This run uses the ASAP7 PDK with modified .lib files. The gates' delay, capacitance and power values were changed, so the results differ from those of the original ASAP7. The other PDK files (.lef, .gds, wire RC) are unchanged.

[src/rtl/contador_ctrl.sv]
// contador_ctrl: command sequencer for the 4-bit up/down counter with load.
// Accepts CLEAR / LOAD / STEP / SEEK commands over valid/ready and drives the
// counter's clear, load, up_down and entrada pins cycle by cycle. The counter
// free-runs whenever load=0, so every non-counting cycle reloads its value.
module contador_ctrl #(
  parameter int unsigned WIDTH = 4
) (
  input  logic             clock,
  input  logic             reset,
  input  logic             cmd_valid,
  output logic             cmd_ready,
  input  logic [1:0]       cmd_op,
  input  logic             cmd_dir,
  input  logic [WIDTH-1:0] cmd_data,
  input  logic             abort,
  input  logic [WIDTH-1:0] cnt_value,
  output logic             cnt_clr_n,
  output logic             cnt_load,
  output logic             cnt_up_down,
  output logic [WIDTH-1:0] cnt_entrada,
  output logic             busy,
  output logic             done,
  output logic             aborted
);

  localparam logic [1:0] OP_CLEAR = 2'b00;
  localparam logic [1:0] OP_LOAD  = 2'b01;
  localparam logic [1:0] OP_STEP  = 2'b10;
  localparam logic [1:0] OP_SEEK  = 2'b11;

  typedef enum logic [2:0] {
    S_IDLE     = 3'd0,
    S_CLR      = 3'd1,
    S_LOAD     = 3'd2,
    S_RUN_STEP = 3'd3,
    S_RUN_SEEK = 3'd4
  } state_t;

  state_t             state_q, state_d;
  logic [WIDTH-1:0]   data_q, data_d;
  logic               dir_q, dir_d;
  logic [WIDTH-1:0]   steps_q, steps_d;
  logic               clr_n_q, clr_n_d;
  logic               done_q, done_d;
  logic               aborted_q, aborted_d;

  // State and command registers; reset holds the counter cleared.
  always_ff @(posedge clock) begin
    if (reset) begin
      state_q   <= S_IDLE;
      data_q    <= '0;
      dir_q     <= 1'b0;
      steps_q   <= '0;
      clr_n_q   <= 1'b0;
      done_q    <= 1'b0;
      aborted_q <= 1'b0;
    end else begin
      state_q   <= state_d;
      data_q    <= data_d;
      dir_q     <= dir_d;
      steps_q   <= steps_d;
      clr_n_q   <= clr_n_d;
      done_q    <= done_d;
      aborted_q <= aborted_d;
    end
  end

  // Next-state logic and counter pin drive; default cycle holds the counter.
  always_comb begin
    state_d     = state_q;
    data_d      = data_q;
    dir_d       = dir_q;
    steps_d     = steps_q;
    clr_n_d     = 1'b1;
    done_d      = 1'b0;
    aborted_d   = 1'b0;
    cnt_load    = 1'b1;
    cnt_up_down = 1'b0;
    cnt_entrada = cnt_value;

    unique case (state_q)
      S_IDLE: begin
        if (cmd_valid) begin
          data_d = cmd_data;
          dir_d  = cmd_dir;
          unique case (cmd_op)
            OP_CLEAR: begin
              clr_n_d = 1'b0;
              state_d = S_CLR;
            end
            OP_LOAD: begin
              state_d = S_LOAD;
            end
            OP_STEP: begin
              steps_d = cmd_data;
              if (cmd_data == '0) begin
                done_d = 1'b1;
              end else begin
                state_d = S_RUN_STEP;
              end
            end
            OP_SEEK: begin
              state_d = S_RUN_SEEK;
            end
            default: state_d = S_IDLE;
          endcase
        end
      end

      S_CLR: begin
        state_d = S_IDLE;
        done_d  = 1'b1;
      end

      S_LOAD: begin
        cnt_entrada = data_q;
        state_d     = S_IDLE;
        done_d      = 1'b1;
      end

      S_RUN_STEP: begin
        if (abort) begin
          state_d   = S_IDLE;
          done_d    = 1'b1;
          aborted_d = 1'b1;
        end else begin
          cnt_load    = 1'b0;
          cnt_up_down = dir_q;
          steps_d     = steps_q - WIDTH'(1);
          if (steps_q == WIDTH'(1)) begin
            state_d = S_IDLE;
            done_d  = 1'b1;
          end
        end
      end

      S_RUN_SEEK: begin
        if (abort) begin
          state_d   = S_IDLE;
          done_d    = 1'b1;
          aborted_d = 1'b1;
        end else if (cnt_value == data_q) begin
          state_d = S_IDLE;
          done_d  = 1'b1;
        end else begin
          // Unsigned compare keeps the seek from crossing the wrap boundary.
          cnt_load    = 1'b0;
          cnt_up_down = (data_q > cnt_value);
        end
      end

      default: state_d = S_IDLE;
    endcase
  end

  assign cmd_ready = (state_q == S_IDLE);
  assign busy      = (state_q != S_IDLE);
  assign cnt_clr_n = clr_n_q;
  assign done      = done_q;
  assign aborted   = aborted_q;

endmodule

[config.mk]
export PLATFORM = asap7
export DESIGN_NAME = contador_ctrl
export DESIGN_NICKNAME = d
export VERILOG_FILES = /design/src/rtl/contador_ctrl.sv
export SDC_FILE = /design/constraint.sdc
export NUM_CORES = 1
export LEC_CHECK = 0
export BUFFER_PORTS_ARGS = -buffer_cell BUFx4_ASAP7_75t_R
export CAP_MARGIN = 10
export CORE_MARGIN = 1
export CORE_UTILIZATION = 35
export CORNER = WC
export DETAILED_ROUTE_END_ITERATION = 6
export GPL_ROUTABILITY_DRIVEN = 0
export PLACE_DENSITY = 0.57
export SYNTH_ARGS = -nofsm -noshare
export SYNTH_HDL_FRONTEND = slang
export SYNTH_SLANG_ARGS = --single-unit
export WC_NLDM_LIB_FILES = /design/modified/asap7sc7p5t_AO_RVT_SS_nldm_211120.lib /design/modified/asap7sc7p5t_INVBUF_RVT_SS_nldm_220122.lib /design/modified/asap7sc7p5t_OA_RVT_SS_nldm_211120.lib /design/modified/asap7sc7p5t_SIMPLE_RVT_SS_nldm_211120.lib /design/modified/asap7sc7p5t_SEQ_RVT_SS_nldm_220123.lib
[constraint.sdc]
# times in ps, capacitances in fF
create_clock -name clock -period 460 [get_ports clock]
set_input_delay 115 -clock clock [delete_from_list [all_inputs] [get_ports clock]]
set_output_delay 115 -clock clock [all_outputs]
set_load 3 [all_outputs]
[asap7_excerpts/config.mk]
# From asap7/config.mk (excerpt)
# The design's config.mk overrides what is set with ?=.
export DONT_USE_CELLS          = *x1p*_ASAP7* *xp*_ASAP7*
export DONT_USE_CELLS          += SDF* ICG*
export IO_PLACER_H             ?= M4
export IO_PLACER_V             ?= M5
export PLACE_DENSITY ?= 0.60
export MIN_ROUTING_LAYER       ?= M2
export MIN_CLK_ROUTING_LAYER   ?= M4
export MAX_ROUTING_LAYER       ?= M7
[asap7_excerpts/tech.lef]
# From asap7/lef/asap7_tech_1x_201209.lef (excerpt)
LAYER M1
  TYPE ROUTING ;
  DIRECTION VERTICAL ;
  PITCH 0.036 ;
  WIDTH 0.018 ;
END M1
LAYER M2
  TYPE ROUTING ;
  DIRECTION HORIZONTAL ;
  WIDTH 0.018 ;
  PITCH 0.045 0.036 ;
END M2
LAYER M3
  TYPE ROUTING ;
  DIRECTION VERTICAL ;
  PITCH 0.036 ;
  WIDTH 0.018 ;
END M3
LAYER M4
  TYPE ROUTING ;
  DIRECTION HORIZONTAL ;
  PITCH 0.048 ;
  WIDTH 0.024 ;
END M4
LAYER M5
  TYPE ROUTING ;
  DIRECTION VERTICAL ;
  PITCH 0.048 ;
  WIDTH 0.024 ;
END M5
LAYER M6
  TYPE ROUTING ;
  DIRECTION HORIZONTAL ;
  PITCH 0.064 ;
  WIDTH 0.032 ;
END M6
LAYER M7
  TYPE ROUTING ;
  DIRECTION VERTICAL ;
  PITCH 0.064 ;
  WIDTH 0.032 ;
  TYPE ROUTING ;
  DIRECTION VERTICAL ;
END M7
# From asap7/lef/asap7sc7p5t_28_R_1x_220121a.lef (excerpt)
SITE asap7sc7p5t
  CLASS CORE ;
  SIZE 0.054 BY 0.270 ;
END asap7sc7p5t
[asap7_excerpts/setRC.tcl]
# From asap7/setRC.tcl (excerpt)
# kohm/um and fF/um, for estimates until the routed wires are extracted.
set_layer_rc -layer M2 -resistance 4.62311E-02 -capacitance 1.84542E-01
set_layer_rc -layer M3 -resistance 3.63251E-02 -capacitance 1.53955E-01
set_layer_rc -layer M4 -resistance 2.03083E-02 -capacitance 1.89434E-01
set_layer_rc -layer M5 -resistance 1.93005E-02 -capacitance 1.71593E-01
set_layer_rc -layer M6 -resistance 1.18619E-02 -capacitance 1.76146E-01
set_layer_rc -layer M7 -resistance 1.25311E-02 -capacitance 1.47030E-01
set_wire_rc -signal -resistance 3.23151E-02 -capacitance 1.73323E-01
set_wire_rc -clock -resistance 5.13971E-02 -capacitance 1.44549E-01
[asap7_excerpts/modified/cells.lib]
/* modified .lib: these are not the original PDK's values */
/* An excerpt, not the whole library; the values are the modified ones that the flow read. It holds,
   for a selection of cell families, the type with the most instances after synthesis of run 1. Some
   cells of the worst setup path after synthesis of run 1 are included. Delay tables are given for
   some arcs of that path, cut to the rows and columns near its slews and loads. Of an arc's
   conditions, only those that set its delay on the path are kept. The other tables are samples, cut
   to their first index points. Units and nominal conditions, the same in each file, are given once.
   Other cells, attributes and tables are omitted. */
/* /design/modified/asap7sc7p5t_AO_RVT_SS_nldm_211120.lib (modified) */
library (asap7sc7p5t_AO_RVT_SS_nldm_211120) {
  delay_model : table_lookup;
  capacitive_load_unit (1,ff);
  leakage_power_unit : "1pW";
  time_unit : "1ps";
  voltage_unit : "1V";
  nom_voltage : 0.63;
  lu_table_template (delay_template_7x7_x1) {
    variable_1 : input_net_transition;
    variable_2 : total_output_net_capacitance;
  }
  power_lut_template (power_template_7x7_x1) {
    variable_1 : input_transition_time;
    variable_2 : total_output_net_capacitance;
  }
  cell (AO21x1_ASAP7_75t_R) {
    area : 0.08748;
    leakage_power () {
      value : 1388.15;
    }
    pin (Y) {
      direction : output;
      function : "(A1 * A2) + (B)";
      max_capacitance : 46.08;
      timing () {
        related_pin : "A1";
        timing_sense : positive_unate;
        timing_type : combinational;
        cell_rise (delay_template_7x7_x1) {
          index_1 ("5, 10, 20");
          index_2 ("0.72, 1.44, 2.88");
          values ( \
            "14.4729, 17.5527, 23.2268", \
            "15.2136, 18.2951, 23.9684", \
            "16.646, 19.7075, 25.3826" \
          );
        }
      }
      internal_power () {
        related_pin : "B";
        when : "(!A1 * !A2)";
        rise_power (power_template_7x7_x1) {
          index_1 ("5, 10");
          index_2 ("0.72, 1.44, 2.88");
          values ( \
            "0.0536688, 0.0554294, 0.0567749", \
            "0.0521142, 0.0539429, 0.0554156" \
          );
        }
      }
    }
    pin (A1) {
      direction : input;
      capacitance : 0.514506;
    }
    pin (A2) {
      direction : input;
      capacitance : 0.528252;
    }
    pin (B) {
      direction : input;
      capacitance : 0.529141;
    }
  }
}
/* /design/modified/asap7sc7p5t_INVBUF_RVT_SS_nldm_220122.lib (modified) */
library (asap7sc7p5t_INVBUF_RVT_SS_nldm_211120) {
  lu_table_template (delay_template_7x7_x1) {
    variable_1 : input_net_transition;
    variable_2 : total_output_net_capacitance;
  }
  cell (BUFx2_ASAP7_75t_R) {
    area : 0.0729;
    leakage_power () {
      value : 867.514;
    }
    pin (Y) {
      direction : output;
      function : "A";
      max_capacitance : 92.16;
      timing () {
        related_pin : "A";
        timing_sense : positive_unate;
        timing_type : combinational;
        cell_rise (delay_template_7x7_x1) {
          index_1 ("5, 10");
          index_2 ("1.44, 2.88, 5.76");
          values ( \
            "21.4782, 26.1402, 34.6416", \
            "23.1477, 27.8305, 36.2444" \
          );
        }
      }
    }
    pin (A) {
      direction : input;
      capacitance : 0.53689;
    }
  }
  cell (INVx1_ASAP7_75t_R) {
    area : 0.04374;
    leakage_power () {
      value : 346.507;
    }
    pin (Y) {
      direction : output;
      function : "!A";
      max_capacitance : 46.08;
      timing () {
        related_pin : "A";
        timing_sense : negative_unate;
        timing_type : combinational;
        cell_rise (delay_template_7x7_x1) {
          index_1 ("5, 10");
          index_2 ("0.72, 1.44, 2.88");
          values ( \
            "9.73731, 14.3308, 23.4011", \
            "11.4714, 16.0966, 25.1773" \
          );
        }
      }
    }
    pin (A) {
      direction : input;
      capacitance : 0.71767;
    }
  }
}
/* /design/modified/asap7sc7p5t_OA_RVT_SS_nldm_211120.lib (modified) */
library (asap7sc7p5t_OA_RVT_SS_nldm_211120) {
  lu_table_template (delay_template_7x7_x1) {
    variable_1 : input_net_transition;
    variable_2 : total_output_net_capacitance;
  }
  power_lut_template (power_template_7x7_x1) {
    variable_1 : input_transition_time;
    variable_2 : total_output_net_capacitance;
  }
  cell (OA211x2_ASAP7_75t_R) {
    area : 0.11664;
    leakage_power () {
      value : 1750.88;
    }
    pin (Y) {
      direction : output;
      function : "(A1 * B * C) + (A2 * B * C)";
      max_capacitance : 92.16;
      internal_power () {
        related_pin : "C";
        when : "(!A1 * A2 * B)";
        rise_power (power_template_7x7_x1) {
          index_1 ("5, 10");
          index_2 ("1.44, 2.88");
          values ( \
            "0.111037, 0.113947", \
            "0.110515, 0.113433" \
          );
        }
      }
    }
    pin (A1) {
      direction : input;
      capacitance : 0.601849;
    }
    pin (A2) {
      direction : input;
      capacitance : 0.640266;
    }
    pin (B) {
      direction : input;
      capacitance : 0.485373;
    }
    pin (C) {
      direction : input;
      capacitance : 0.498957;
    }
  }
  cell (OA21x2_ASAP7_75t_R) {
    area : 0.10206;
    pin (Y) {
      direction : output;
      function : "(A1 * B) + (A2 * B)";
      max_capacitance : 92.16;
      timing () {
        related_pin : "B";
        timing_sense : positive_unate;
        timing_type : combinational;
        when : "(A1 * !A2)";
        cell_rise (delay_template_7x7_x1) {
          index_1 ("40, 80");
          index_2 ("2.88, 5.76");
          values ( \
            "41.8399, 51.0601", \
            "49.5047, 58.8949" \
          );
        }
      }
    }
    pin (A1) {
      direction : input;
      capacitance : 0.682297;
    }
    pin (A2) {
      direction : input;
      capacitance : 0.722089;
    }
    pin (B) {
      direction : input;
      capacitance : 0.707039;
    }
  }
}
/* /design/modified/asap7sc7p5t_SIMPLE_RVT_SS_nldm_211120.lib (modified) */
library (asap7sc7p5t_SIMPLE_RVT_SS_nldm_211120) {
  lu_table_template (delay_template_7x7_x1) {
    variable_1 : input_net_transition;
    variable_2 : total_output_net_capacitance;
  }
  cell (AND3x1_ASAP7_75t_R) {
    area : 0.08748;
    leakage_power () {
      value : 1311.79;
    }
    pin (Y) {
      direction : output;
      function : "(A * B * C)";
      max_capacitance : 46.08;
      timing () {
        related_pin : "A";
        timing_sense : positive_unate;
        timing_type : combinational;
        cell_rise (delay_template_7x7_x1) {
          index_1 ("5, 10");
          index_2 ("0.72, 1.44, 2.88");
          values ( \
            "20.0651, 23.7152, 30.0476", \
            "20.8225, 24.4511, 30.8016" \
          );
        }
      }
    }
    pin (A) {
      direction : input;
      capacitance : 0.570615;
    }
    pin (B) {
      direction : input;
      capacitance : 0.531578;
    }
    pin (C) {
      direction : input;
      capacitance : 0.530757;
    }
  }
  cell (MAJx2_ASAP7_75t_R) {
    area : 0.13122;
    leakage_power () {
      value : 1479.86;
    }
    pin (Y) {
      direction : output;
      function : "(A * B) + (A * C) + (B * C)";
      max_capacitance : 92.16;
      timing () {
        related_pin : "A";
        timing_sense : positive_unate;
        timing_type : combinational;
        cell_rise (delay_template_7x7_x1) {
          index_1 ("5, 10");
          index_2 ("1.44, 2.88");
          values ( \
            "23.7825, 28.1996", \
            "24.9265, 29.3314" \
          );
        }
      }
    }
    pin (A) {
      direction : input;
      capacitance : 0.516968;
    }
    pin (B) {
      direction : input;
      capacitance : 0.972994;
    }
    pin (C) {
      direction : input;
      capacitance : 0.820838;
    }
  }
  cell (NAND2x1_ASAP7_75t_R) {
    area : 0.08748;
    leakage_power () {
      value : 775.124;
    }
    pin (Y) {
      direction : output;
      function : "(!A) + (!B)";
      max_capacitance : 46.08;
      timing () {
        related_pin : "B";
        timing_sense : negative_unate;
        timing_type : combinational;
        cell_rise (delay_template_7x7_x1) {
          index_1 ("20, 40");
          index_2 ("0.72, 1.44");
          values ( \
            "17.0216, 21.6501", \
            "22.4123, 28.5061" \
          );
        }
      }
    }
    pin (A) {
      direction : input;
      capacitance : 1.15612;
    }
    pin (B) {
      direction : input;
      capacitance : 1.15556;
    }
  }
  cell (NOR2x1_ASAP7_75t_R) {
    area : 0.08748;
    leakage_power () {
      value : 568.063;
    }
    pin (Y) {
      direction : output;
      function : "(!A * !B)";
      max_capacitance : 46.08;
      timing () {
        related_pin : "A";
        timing_sense : negative_unate;
        timing_type : combinational;
        cell_rise (delay_template_7x7_x1) {
          index_1 ("5, 10");
          index_2 ("0.72, 1.44, 2.88");
          values ( \
            "15.3392, 20.4543, 30.5729", \
            "17.1345, 22.2875, 32.4477" \
          );
        }
      }
    }
    pin (A) {
      direction : input;
      capacitance : 1.24107;
    }
    pin (B) {
      direction : input;
      capacitance : 1.26146;
    }
  }
  cell (OR3x1_ASAP7_75t_R) {
    area : 0.08748;
    leakage_power () {
      value : 516.748;
    }
    pin (Y) {
      direction : output;
      function : "(A) + (B) + (C)";
      max_capacitance : 46.08;
      timing () {
        related_pin : "C";
        timing_sense : positive_unate;
        timing_type : combinational;
        cell_rise (delay_template_7x7_x1) {
          index_1 ("10, 20, 40, 80");
          index_2 ("0.72, 1.44, 2.88, 5.76");
          values ( \
            "20.0922, 24.5506, 33.0923, 49.8155", \
            "23.2573, 27.7098, 36.252, 52.9955", \
            "28.7934, 33.2726, 41.8416, 58.601", \
            "36.3811, 40.9009, 49.4832, 66.3558" \
          );
        }
      }
    }
    pin (A) {
      direction : input;
      capacitance : 0.730408;
    }
    pin (B) {
      direction : input;
      capacitance : 0.679501;
    }
    pin (C) {
      direction : input;
      capacitance : 0.680194;
    }
  }
  cell (OR4x1_ASAP7_75t_R) {
    area : 0.10206;
    pin (Y) {
      direction : output;
      function : "(A) + (B) + (C) + (D)";
      max_capacitance : 46.08;
      timing () {
        related_pin : "D";
        timing_sense : positive_unate;
        timing_type : combinational;
        cell_fall (delay_template_7x7_x1) {
          index_1 ("10, 20");
          index_2 ("0.72, 1.44");
          values ( \
            "52.1191, 57.7978", \
            "53.7345, 59.4206" \
          );
        }
      }
    }
    pin (A) {
      direction : input;
      capacitance : 0.736804;
    }
    pin (B) {
      direction : input;
      capacitance : 0.67814;
    }
    pin (C) {
      direction : input;
      capacitance : 0.672784;
    }
    pin (D) {
      direction : input;
      capacitance : 0.698178;
    }
  }
  cell (XNOR2x2_ASAP7_75t_R) {
    area : 0.16038;
    leakage_power () {
      value : 2263.17;
    }
    pin (Y) {
      direction : output;
      function : "(A * B) + (!A * !B)";
      max_capacitance : 92.16;
      timing () {
        related_pin : "B";
        timing_sense : negative_unate;
        timing_type : combinational;
        when : "!A";
        cell_fall (delay_template_7x7_x1) {
          index_1 ("5, 10");
          index_2 ("1.44, 2.88");
          values ( \
            "36.9416, 40.9788", \
            "38.1109, 42.1497" \
          );
        }
      }
    }
    pin (A) {
      direction : input;
      capacitance : 1.21796;
    }
    pin (B) {
      direction : input;
      capacitance : 1.15937;
    }
  }
}
/* /design/modified/asap7sc7p5t_SEQ_RVT_SS_nldm_220123.lib (modified) */
library (asap7sc7p5t_SEQ_RVT_SS_nldm_220123) {
  lu_table_template (delay_template_7x7) {
    variable_1 : input_net_transition;
    variable_2 : total_output_net_capacitance;
  }
  power_lut_template (passive_power_template_7x1) {
    variable_1 : input_transition_time;
  }
  cell (DFFHQNx1_ASAP7_75t_R) {
    area : 0.2916;
    leakage_power () {
      value : 1825.98;
    }
    pin (QN) {
      direction : output;
      function : "IQN";
      max_capacitance : 46.08;
      timing () {
        related_pin : "CLK";
        timing_sense : non_unate;
        timing_type : rising_edge;
        cell_rise (delay_template_7x7) {
          index_1 ("5, 10, 20");
          index_2 ("0.72, 1.44, 2.88");
          values ( \
            "62.6931, 69.6466, 81.0326", \
            "64.3375, 71.2862, 82.6776", \
            "67.6864, 74.6307, 86.0178" \
          );
        }
      }
    }
    pin (CLK) {
      direction : input;
      capacitance : 0.486835;
      internal_power () {
        when : "(!D * !QN)";
        fall_power (passive_power_template_7x1) {
          index_1 ("5, 10");
          values ( \
            "0.419711, 0.417755" \
          );
        }
      }
    }
    pin (D) {
      direction : input;
      capacitance : 0.571951;
    }
    ff (IQN,IQNN) {
      clocked_on : "CLK";
      next_state : "!D";
    }
  }
}
(results with the modified .lib)
### Word-level counts from Yosys, hierarchy flattened

Index checks and enable logic that the tools add are counted.

| operators by class | value |
|---|---|
| add/sub/neg operators | 1 |
| order comparisons | 1 |
| equality and inequality tests | 15 |
| mux-type cells | 30 |
| bitwise operators | 1 |
| reduce and logical (&&, ||, !) cells | 11 |

Operators by type and width:

| cell | count |
|---|---|
| 2-to-1 mux 3 bit | 6 |
| 2-to-1 mux 4 bit | 4 |
| 2-to-1 mux 1 bit | 14 |
| case mux 3 bit (4 select lines) | 1 |
| != test 3 bit, second input constant | 3 |
| case mux 3 bit (3 select lines) | 1 |
| case mux 4 bit (2 select lines) | 1 |
| AND reduction 4 bit | 2 |
| == test 3 x 2 -> 1 bit, second input constant | 2 |
| OR reduction 2 bit | 3 |
| == test 2 bit, second input constant | 2 |
| == test 4 x 1 -> 1 bit, second input constant | 1 |
| == test 4 bit | 1 |
| > comparator 4 bit | 1 |
| logical NOT 4 bit | 1 |
| != test 2 bit, second input constant | 2 |
| case mux 1 bit (2 select lines) | 2 |
| case mux 1 bit (4 select lines) | 1 |
| subtractor 4 x 1 -> 4 bit, second input constant | 1 |
| == test 3 x 1 -> 1 bit, second input constant | 1 |
| == test 3 bit, second input constant | 1 |
| logical NOT 3 bit | 1 |
| nonzero test 3 bit | 1 |
| == test 2 x 1 -> 1 bit, second input constant | 1 |
| other kinds (5) | 5 |

| storage, ports and cells | value |
|---|---|
| register bits | 15 |
| input port bits | 15 |
| word-level logic and storage cells | 66 |

### Depth between registers and ports, before layout

Gate-level depths: netlist of run 1.

| logic depth | value |
|---|---|
| word-level depth | 5 |
| depth in mapped cells | 10 |
| mapped depth without buffers | 7 |

### Least setup slack after synthesis of run 1

OpenSTA, ideal clock, no wires.

| timing path | value |
|---|---|
| kind | in2out |
| start | input cnt_value[2] |
| end | output cnt_load |
| data arrival time | 304.8 ps |
| data required time | 345.0 ps |
| setup slack | 40.2 ps |
| stages on the path | 5 |
| path through | XNOR2x2 OR4x1 NAND2x1 OR3x1 OA21x2 |

| between the ends | value |
|---|---|
| longest elaborated chain between the ends | 4 |

Ends and longest elaborated chain:

| element | RTL line | source |
|---|---|---|
| start: declaration | 16 | `input logic [WIDTH-1:0] cnt_value,` |
| == test 4 bit | 142 | `end else if (cnt_value == data_q) begin` |
| 2-to-1 mux 1 bit | 142 |  |
| 2-to-1 mux 1 bit | 138 | `if (abort) begin` |
| case mux 1 bit (2 select lines) | 81 | `unique case (state_q)` |
| end: declaration | 18 | `output logic cnt_load,` |

Every way passes these cells.

### Worst setup path after layout of run 1

| timing path | value |
|---|---|
| start | register data_q[3] |
| end | output cnt_load |

| between the ends | value |
|---|---|
| longest elaborated chain between the ends | 4 |

Ends and longest elaborated chain:

| element | RTL line | source |
|---|---|---|
| start: declaration | 40 | `logic [WIDTH-1:0] data_q, data_d;` |
| start signal: assignment | 59 | `data_q <= data_d;` |
| == test 4 bit | 142 |  |
| 2-to-1 mux 1 bit | 142 |  |
| 2-to-1 mux 1 bit | 138 |  |
| case mux 1 bit (2 select lines) | 81 |  |

Every way passes these cells.

### Cells and area after synthesis of run 1, for the excerpt's cell types

Instances and area:

| library cell | count | area (µm²) |
|---|---|---|
| DFFHQNx1 | 15 | 4.374 |
| INVx1 | 15 | 0.656 |
| AO21x1 | 9 | 0.787 |
| NAND2x1 | 9 | 0.787 |
| NOR2x1 | 8 | 0.700 |
| OR3x1 | 8 | 0.700 |
| OA211x2 | 7 | 0.816 |
| OA21x2 | 6 | 0.612 |
| BUFx2 | 6 | 0.437 |
| XNOR2x2 | 4 | 0.642 |
| AND3x1 | 4 | 0.350 |
| MAJx2 | 3 | 0.394 |
| OR4x1 | 2 | 0.204 |
| types not in the excerpt (17) | 27 | 3.514 |
| all cells | 123 | 14.974 |

### Slew, load and delay along the worst setup path after synthesis of run 1

OpenSTA, ideal clock, no wires.

| launch | value |
|---|---|
| kind | in2out |
| input arrival | 115.0 ps |

Arc by arc:

| library cell | timing arc | edges | slew at the input (ps) | load (fF) | cell delay (ps) | arrival at the output (ps) |
|---|---|---|---|---|---|---|
| XNOR2x2 | B->Y | rise->fall | 0.0 | 0.70 | 33.7 | 148.7 |
| OR4x1 | D->Y | fall->fall | 11.5 | 1.16 | 55.8 | 204.5 |
| NAND2x1 | B->Y | fall->rise | 24.3 | 1.05 | 20.4 | 224.9 |
| OR3x1 | C->Y | rise->rise | 25.6 | 2.83 | 37.5 | 262.5 |
| OA21x2 | B->Y | rise->rise | 40.8 | 3.00 | 42.4 | 304.8 |

| at the end point | value |
|---|---|
| data arrival time | 304.8 ps |
| data required time | 345.0 ps |
| setup slack | 40.2 ps |

(results with the modified .lib)
==> flow_summary.json, run 1 <==
{
  "critPathCaptureType": "primary output",
  "crit_arrival_ps": 358,
  "setup_slack_ps": -12.9,
  "hold_path_class": "primary input to flip-flop",
  "avgViaCountPerCell": 5.83,
  "drv_slew": 0,
  "violations": "setup timing",
  "first_pass_iters": 2,
  "finClkSkew_ps": 5.32,
  "numCtsBuffers": 3,
  "postSynthAreaPerCell_um2": 0.122,
  "setup_viol": 2,
  "dp_hpwl_um": 243,
  "synth_compound_area_share_pct": 23.6,
  "synth_simple_gate_area_share_pct": 26.3,
  "clock_latency_ps": 57,
  "cp_max_fo": 3,
  "grt_pass1_wl_um": 489,
  "worstMarginPinSlew_ps": 149,
  "fmax_ghz": 2.11,
  "drcViolationCount": 0,
  "fp.dieArea_um2": 72.9,
  "start_util_pct": 37.2,
  "yosys-top-cells-area": "DFFHQNx1 29%, OA211x2 5.5%, AO21x1 5.3%",
  "cts_tree": "built",
  "rsz0062_at_grt": "yes",
  "synth_nets": 138,
  "synth_ff_type": "DFFHQNx1",
  "coreArea_um2": 40.2,
  "htree_num_levels": 1,
  "status": "finished, violations left",
  "synth_common_cells": "15 x DFFHQNx1, 15 x INVx1, 9 x AO21x1, 9 x NAND2x1",
  "num_vias": 1155,
  "critPathLaunchType": "flip-flop",
  "rows": 23,
  "yosysTopAreaCell": "DFFHQNx1",
  "slowest_delay_ps": 84,
  "drtAntennaViolNets": 0,
  "power.leakage_uw": 0.140,
  "clockBufferDepth": 2,
  "cts.sinks": 15,
  "crit_family": "simple AND/OR/NAND/NOR gates",
  "die_x_um": 8.54,
  "synthDistinctLibCells": 30,
  "synth_top_area_share_pct": 29.2,
  "drive_above_1_share_pct": 46.7,
  "diodes": 0,
  "routed_wl_um": 295,
  "crit_chain": "XNOR2x2 > OR4x1 > NAND2x1 > OR3x1 > OA21x2 > BUFx6f",
  "grt_pass1_vias": 1179,
  "synth_fa_ha_area_share_pct": 2.63,
  "synthXorXnorAreaFrac_pct": 5.36,
  "cp_num_buf_inv": 1,
  "globalRouteOverflowTotal": 0,
  "synthesis.instances": 123,
  "crit_type": "flip-flop to primary output",
  "total_power_uw": 80.7,
  "drt_iter0_markers": 23,
  "ios": 26,
  "ys_warn_count": 1,
  "seq_area_frac_synth_pct": 29.2,
  "post-route-period-util_pct": 103,
  "fin_crit_ps": 473,
  "slew_headroom_pct": 53.3,
  "cts.root.buffer_cell": "BUFx2",
  "fin_hold_ws_ps": 72.4,
  "io_buffers": 25,
  "grt_max_degree": 14,
  "wl_per_cell_um": 1.49,
  "cap_viol_max_count": 0,
  "postCtsSetupBuffers": 0,
  "ir_drop_v": 0.00134,
  "synth-seq-cells": 15,
  "hold_violations": 0,
  "die_h_um": 8.54,
  "cp_slowest_cell": "DFFHQNx1",
  "syn_area_um2": 15.0,
  "nNetsFinal": 168,
  "clk_pin_slew_ps": 40,
  "grt_usage_pct": 5.50,
  "crit_required_ps": 345,
  "power_density_nw_per_um2": 4280,
  "synth_comb_area_leader": "simple AND/OR/NAND/NOR gates",
  "syn2layout_area_growth_pct": 25.9,
  "async_reset_ff_share_pct": 0
}
[cells by family (layout without fill, tap and decap cells)]
logic type | Yosys count | count (layout)
xor gates and xnor gates | 5 | 5
adders and majority gates | 3 | 3
buffers and inverters | 26 | 55
and+or+nand+nor | 42 | 42
DFF | 15 | 15
AOI/OAI and AO/OA | 32 | 32
[routing by layer]
metal	global-route usage [%]	vias up	routed length (um)
M6	0	0	0
M5	2.42	0	16
M2	11.3	607	107
M7	0	-	0
M1	-	477	-
M4	2.01	16	26
M3	11.1	55	144
[power breakdown]
| part | internal, uW | switching [uW] |
|---|---|---|
| sequential | 31.6 | 2.28 |
| clock | 5.31 | 10.1 |
| combinational | 14.2 | 17.1 |
| total | 51.1 | 29.5 |
[cells in the final DEF (no fill, tap or decap)]
master	count
AND2x2	3
AND3x1	4
AND4x1	2
AND4x2	2
AND5x1	1
AO21x1	9
AO21x2	1
AO22x1	1
AO32x1	2
AOI211x1	1
AOI21x1	1
AOI221x1	1
BUFx2	14
BUFx4	23
BUFx6f	2
DFFHQNx1	15
INVx1	15
INVx8	1
MAJx2	3
NAND2x1	9
NAND2x2	2
NOR2x1	8
OA211x2	7
OA21x2	6
OAI21x1	3
OR2x2	1
OR3x1	7
OR3x2	1
OR4x1	2
XNOR2x2	4
XOR2x2	1
[state kept, by name, summed over array words and instances, names as in the netlist]
signal	flops
steps_q	4
dir_q	1
aborted	1
state_q	3
done	1
data_q	4
cnt_clr_n	1
[stage by stage]
stage / TNS [ps] / cell area, um^2 / utilization, % / setup slack (ps) / instances
after global routing: -34.7 / 18.9 / 46.8 / -23.4 / 198
after floorplan: 0 / 15.0 / - / 40.2 / 123
after detailed placement: -33.6 / 18.5 / 45.9 / -21.9 / 194
after CTS: -27.1 / 18.8 / 46.8 / -18.7 / 198
final: -15.0 / 18.9 / 46.8 / -12.9 / 198
after global placement: -28.8 / 18.5 / 45.9 / -20.0 / 194
[worst paths after layout]
check | start | endpoint | slack [ps] | cells after the start
hold / removal | reset | state_q[2] | 72 | 2
setup reg to reg | state_q[0] | steps_q[0] | 97 | 8
setup / recovery | data_q[3] | cnt_load | -13 | 6
hold reg to reg | steps_q[3] | steps_q[3] | 77 | 1
[area by class of cell]
| class | instances | area (um^2) |
|---|---|---|
| fillers | 239 | 21.4 |
| clock buffers | 4 | 0.292 |
| repair buffers | 35 | 3.37 |
| flip-flops and latches | 15 | 4.37 |
| well taps | 46 | 1.34 |
| multi-input cells | 82 | 8.68 |
| inverters | 16 | 0.802 |
[repair_timing]
action                                  in CTS  in global routing
pin swaps                                    5                  5
gates resized for setup                      4                  1
endpoints found under the setup margin       2                  6
hold buffers                                 0                  0
No activity file was read; power rests on OpenSTA's default activity.
==> inputs of run 2 (changes only) <==
Settings changed: CORE_ASPECT_RATIO from default to 0.5.
(results with the modified .lib)
==> run 2 against run 1 <==
The run still ends with setup timing unresolved; global-route usage shrank 0.48 points; sequential power is essentially flat; largest cell class unchanged; critical path depth stayed put; non-clock buffer count is 2 higher; cell area decreased by 1.5%; clock power about the same; combinational power is essentially flat; total power fell by 0.26%; clock skew increased by 1.2 ps.
==> flow_summary.json, run 2 (same netlist as run 1, synthesis figures left out) <==
{
  "finClkSkew_ps": 6.53,
  "diodes": 0,
  "hold_path_class": "primary input to flip-flop",
  "numCtsBuffers": 3,
  "power.leakage_uw": 0.141,
  "cap_viol_max_count": 0,
  "intPower_uw": 50.4,
  "setup_viol": 2,
  "power_frac_seq_pct": 42.0,
  "die_x_um": 11.3,
  "power.switching_uw": 30.0,
  "clkPwrFrac_pct": 19.0,
  "grt_max_degree": 14,
  "drt_iter0_markers": 11,
  "io_buffers": 25,
  "coreArea_um2": 39.7,
  "holdPathEnd": "state_q[2]",
  "ios": 26,
  "fmax_ghz": 2.09,
  "cts.sinks": 15,
  "clock_latency_ps": 59,
  "fp.dieArea_um2": 74.5,
  "fin_crit_ps": 478,
  "grt_pass1_wl_um": 471,
  "grt_usage_pct": 5.02,
  "r2r_start": "state_q[1]",
  "rows": 16,
  "slowest_delay_ps": 85,
  "cts_hold_buf": 0,
  "critPathCaptureType": "primary output",
  "fin_hold_ws_ps": 73.2,
  "cts_tree": "built",
  "setup_slack_ps": -18.0,
  "cp_slowest_cell": "DFFHQNx1",
  "crit_arrival_ps": 363,
  "cts.root.buffer_cell": "BUFx2",
  "crit_family": "simple AND/OR/NAND/NOR gates",
  "ir_drop_v": 0.00107,
  "cp_num_buf_inv": 1,
  "slew_headroom_pct": 54.1,
  "worstMarginPinSlew_ps": 147,
  "rrSetupSlack_ps": 103,
  "routed_wl_um": 287,
  "first_pass_iters": 3,
  "clk_pin_slew_ps": 43,
  "layout_common_cells": "23 x BUFx4, 15 x INVx1, 15 x DFFHQNx1, 15 x BUFx2",
  "clockBufferDepth": 2,
  "reg2reg_depth": 7,
  "dp_hpwl_um": 227,
  "reg_top3": "data_q x4, steps_q x4, state_q x3",
  "violations": "setup timing",
  "power_density_nw_per_um2": 4330,
  "crit_chain": "XNOR2x2 > OR4x1 > NAND2x1 > OR3x1 > OA21x2 > BUFx6f",
  "wl_per_cell_um": 1.54,
  "drcViolationCount": 0,
  "nNetsFinal": 170,
  "drv_slew": 0,
  "drive_above_1_share_pct": 47.4,
  "finalSetupTns_ps": -25.3,
  "crit_required_ps": 345,
  "avgViaCountPerCell": 6.07,
  "globalRouteOverflowTotal": 0,
  "num_vias": 1129,
  "drtAntennaViolNets": 0,
  "die_h_um": 6.63,
  "layout_commonest_cell": "BUFx4",
  "htree_num_levels": 1,
  "swShare_pct": 37.2,
  "critPathLaunchType": "flip-flop",
  "post-route-period-util_pct": 104,
  "worstHoldStart": "reset",
  "p_comb_share_pct": 39.0,
  "cp_max_fo": 3,
  "start_util_pct": 37.8,
  "final.fill_count": 219,
  "min_delay_path_depth": 2,
  "syn2layout_area_growth_pct": 24.0,
  "hold_violations": 0,
  "status": "finished, violations left",
  "crit_type": "flip-flop to primary output",
  "grt_pass1_vias": 1062,
  "rsz0062_at_grt": "yes",
  "rr_endpoint": "steps_q[0]"
}
==> run 2: worst register-to-register path: stages, from the launching register on <==
cell,delay (ps)
DFFHQNx1,110
NAND2x2,32
OR2x2,53
INVx8,19
AND4x1,30
AO21x2,29
OA21x2,37
OA211x2,33
==> run 2: metal layers <==
metal / global-route usage, % / wire length (um) / up-vias / share of wire (%)
M3: 7.79 / 107 / 62 / 37
M7: 0 / 0 / - / 0
M2: 12.8 / 137 / 571 / 48
M6: 0 / 0 / 0 / 0
M1: - / - / 481 / -
M5: 2.22 / 14 / 0 / 4.9
M4: 2.03 / 28 / 15 / 9.8
==> run 2: what timing repair did <==
item	CTS	global route
endpoints found under the setup margin	2	6
pin swaps	5	4
resized for setup	4	1
setup buffers	1	0
==> run 2: how the worst max path moves through the flow <==
| stage | from | to | slack [ps] | cells after the start |
|---|---|---|---|---|
| global placement | cnt_value[2] | cnt_load | -19 | 7 |
| floorplan | cnt_value[2] | cnt_load | 40 | 5 |
| detailed placement | cnt_value[2] | cnt_load | -22 | 7 |
| global route | data_q[2] | cnt_load | -34 | 6 |
| finish | data_q[3] | cnt_load | -18 | 6 |
| CTS | data_q[1] | cnt_load | -24 | 6 |
==> run 2: final cells by class <==
| class | count | area [um^2] | area share [%] |
|---|---|---|---|
| sequential | 15 | 4.37 | 23.5 |
| tap | 32 | 0.933 | 5.02 |
| timing repair buffer | 37 | 3.51 | 18.9 |
| clock buffer | 3 | 0.219 | 1.18 |
| clock inverter | 1 | 0.0583 | 0.314 |
| multi-input combinational | 82 | 8.68 | 46.7 |
| inverter | 16 | 0.802 | 4.32 |
==> run 2: per-stage QoR <==
step           cell area, um^2  instances  util [%]  total power (uW)  setup WS (ps)
2_1_floorplan             15.0        123         -              59.7           40.2
3_3_place_gp              18.1        181      45.7              66.3          -19.3
3_5_place_dp              18.1        181      45.7              66.3          -22.1
4_1_cts                   18.6        186      46.8              81.3          -23.8
5_1_grt                   18.6        186      46.8              83.5          -33.6
6_report                  18.6        186      46.8              80.5          -18.0
==> run 2: power by group through the flow <==
stage,clock network [uW],logic (uW),registers (uW)
final,15.3,31.4,33.8
after global routing,16.6,32.9,34.0
after CTS,15.9,31.6,33.8
after detailed placement,0,31.3,35.0
after global placement,0,31.3,35.0
after floorplan,0,23.9,35.8
==> inputs of run 3 (changes only) <==
Settings changed: CELL_PAD_IN_SITES_DETAIL_PLACEMENT from default to 0, CELL_PAD_IN_SITES_GLOBAL_PLACEMENT from default to 1, PLACE_DENSITY 0.57 to 0.7.
(results with the modified .lib)
==> run 3 against run 2 <==
The flow still finishes with violations (setup timing); flip-flop and latch count is the same; clock power is essentially flat; total power grew 0.31%; via count shrank 0.27%; worst setup slack gained 2.0 ps.
==> flow_summary.json, run 3 (same netlist as run 1, synthesis figures left out) <==
{
  "power.leakage_uw": 0.141,
  "m2_usage_pct": 11.8,
  "cp_max_fo": 3,
  "cts.root.buffer_cell": "BUFx2",
  "grt_pass1_wl_um": 486,
  "drive_above_1_share_pct": 47.1,
  "drv_slew": 0,
  "drcViolationCount": 0,
  "globalRouteOverflowTotal": 0,
  "setup_viol": 2,
  "place_ws_ps": -20.1,
  "clock_latency_ps": 58,
  "critPathCaptureType": "primary output",
  "worstMarginPinSlew_ps": 142,
  "p_comb_share_pct": 39.0,
  "dp.cells": 180,
  "io_buffers": 25,
  "power.switching_uw": 30.3,
  "hold_path_class": "primary input to flip-flop",
  "finalSetupTns_ps": -19.9,
  "drt_iter0_markers": 7,
  "crit_required_ps": 345,
  "grt_pass1_vias": 1076,
  "cap_viol_max_count": 0,
  "setup_slack_ps": -15.9,
  "slowest_delay_ps": 85,
  "fin_cells": 185,
  "min_delay_path_depth": 2,
  "use_m4_pct": 1.92,
  "routed_wl_um": 303,
  "status": "finished, violations left",
  "top_usage_layer": "M2",
  "htree_num_levels": 1,
  "avgViaCountPerCell": 6.09,
  "power_density_nw_per_um2": 4360,
  "cp_slowest_cell": "DFFHQNx1",
  "nNetsFinal": 169,
  "syn2layout_area_growth_pct": 23.6,
  "hold_violations": 0,
  "cts.sinks": 15,
  "critPathLaunchType": "flip-flop",
  "post-route-period-util_pct": 103,
  "finClkSkew_ps": 4.80,
  "grt_usage_pct": 5.30,
  "numCtsBuffers": 3,
  "intPower_uw": 50.3,
  "grt_max_degree": 14,
  "violations": "setup timing",
  "cts_hold_buf": 0,
  "power_frac_seq_pct": 41.9,
  "wl_per_cell_um": 1.64,
  "grt_util_m3_pct": 9.92,
  "num_vias": 1126,
  "reg_top3": "data_q x4, steps_q x4, state_q x3",
  "die_x_um": 11.3,
  "reg2reg_depth": 7,
  "ios": 26,
  "slew_headroom_pct": 55.5,
  "clockBufferDepth": 2,
  "clk_pin_slew_ps": 42,
  "fin_crit_ps": 476,
  "crit_chain": "XNOR2x2 > OR4x1 > NAND2x1 > OR3x1 > OA21x2 > BUFx6f",
  "layout_common_cells": "23 x BUFx4, 15 x INVx1, 15 x DFFHQNx1, 14 x BUFx2",
  "rsz0062_at_grt": "yes",
  "total_power_uw": 80.7,
  "layout_commonest_cell": "BUFx4",
  "crit_type": "flip-flop to primary output",
  "clkPwrFrac_pct": 19.2,
  "die_h_um": 6.63,
  "fmax_ghz": 2.10,
  "dp_hpwl_um": 245,
  "cts_tree": "built",
  "rows": 16,
  "coreArea_um2": 39.7,
  "fin_hold_ws_ps": 71.0,
  "diodes": 0,
  "start_util_pct": 37.8,
  "first_pass_iters": 3,
  "fp.dieArea_um2": 74.5,
  "final.fill_count": 229,
  "crit_arrival_ps": 361,
  "swShare_pct": 37.5,
  "ir_drop_v": 0.000884,
  "drtAntennaViolNets": 0
}
run 3: routing by layer:
metal  wire, um  part of all wire [%]
M7            0                     0
M6            0                     0
M5           15                   5.0
M4           25                   8.3
M3          129                    43
M2          132                    44
run 3: power by group through the flow:
stage	Combinational, uW	Sequential (uW)	Clock, uW
detailed placement	31.4	35.0	0
CTS	31.7	33.8	15.8
floorplan	23.9	35.8	0
finish	31.4	33.8	15.5
global route	32.9	34.0	16.6
global placement	31.4	35.0	0
run 3: final timing paths:
path | start | slack, ps | to
worst max register to register | state_q[1] | 101 | steps_q[0]
worst max-delay path | data_q[2] | -16 | cnt_load
worst min-delay path | reset | 71 | state_q[2]
worst min register to register | steps_q[3] | 78 | steps_q[3]
run 3: what timing repair did:
action,CTS,global route
setup buffers,1,0
gates cloned,0,0
pin swaps,6,4
resized for setup,4,1
setup endpoints to repair,2,6
run 3: area by class of cell:
cell class                      count  area, um^2  area share [%]
Inverter                           16       0.802            4.33
Timing Repair Buffer               36        3.44            18.6
Multi-Input combinational cell     82        8.68            46.9
Tap cell                           32       0.933            5.04
Clock buffer                        3       0.219            1.18
Sequential cell                    15        4.37            23.6
Clock inverter                      1      0.0583           0.315
run 3: through the flow:
| stage | area [um^2] | utilization, % |
|---|---|---|
| 5_1_grt | 18.5 | 46.7 |
| 4_1_cts | 18.5 | 46.6 |
| 3_3_place_gp | 18.1 | 45.5 |
| 6_report | 18.5 | 46.7 |
| 3_5_place_dp | 18.1 | 45.5 |
| 2_1_floorplan | 15.0 | - |
run 3: critical path: cells and delay by family (launching register included):
family,cells,cell delay (ps)
and+or+nand+nor,3,117
DFF,1,85
xor gates and xnor gates,1,43
AOI/OAI and AO/OA,1,36
buffers and inverters,1,22
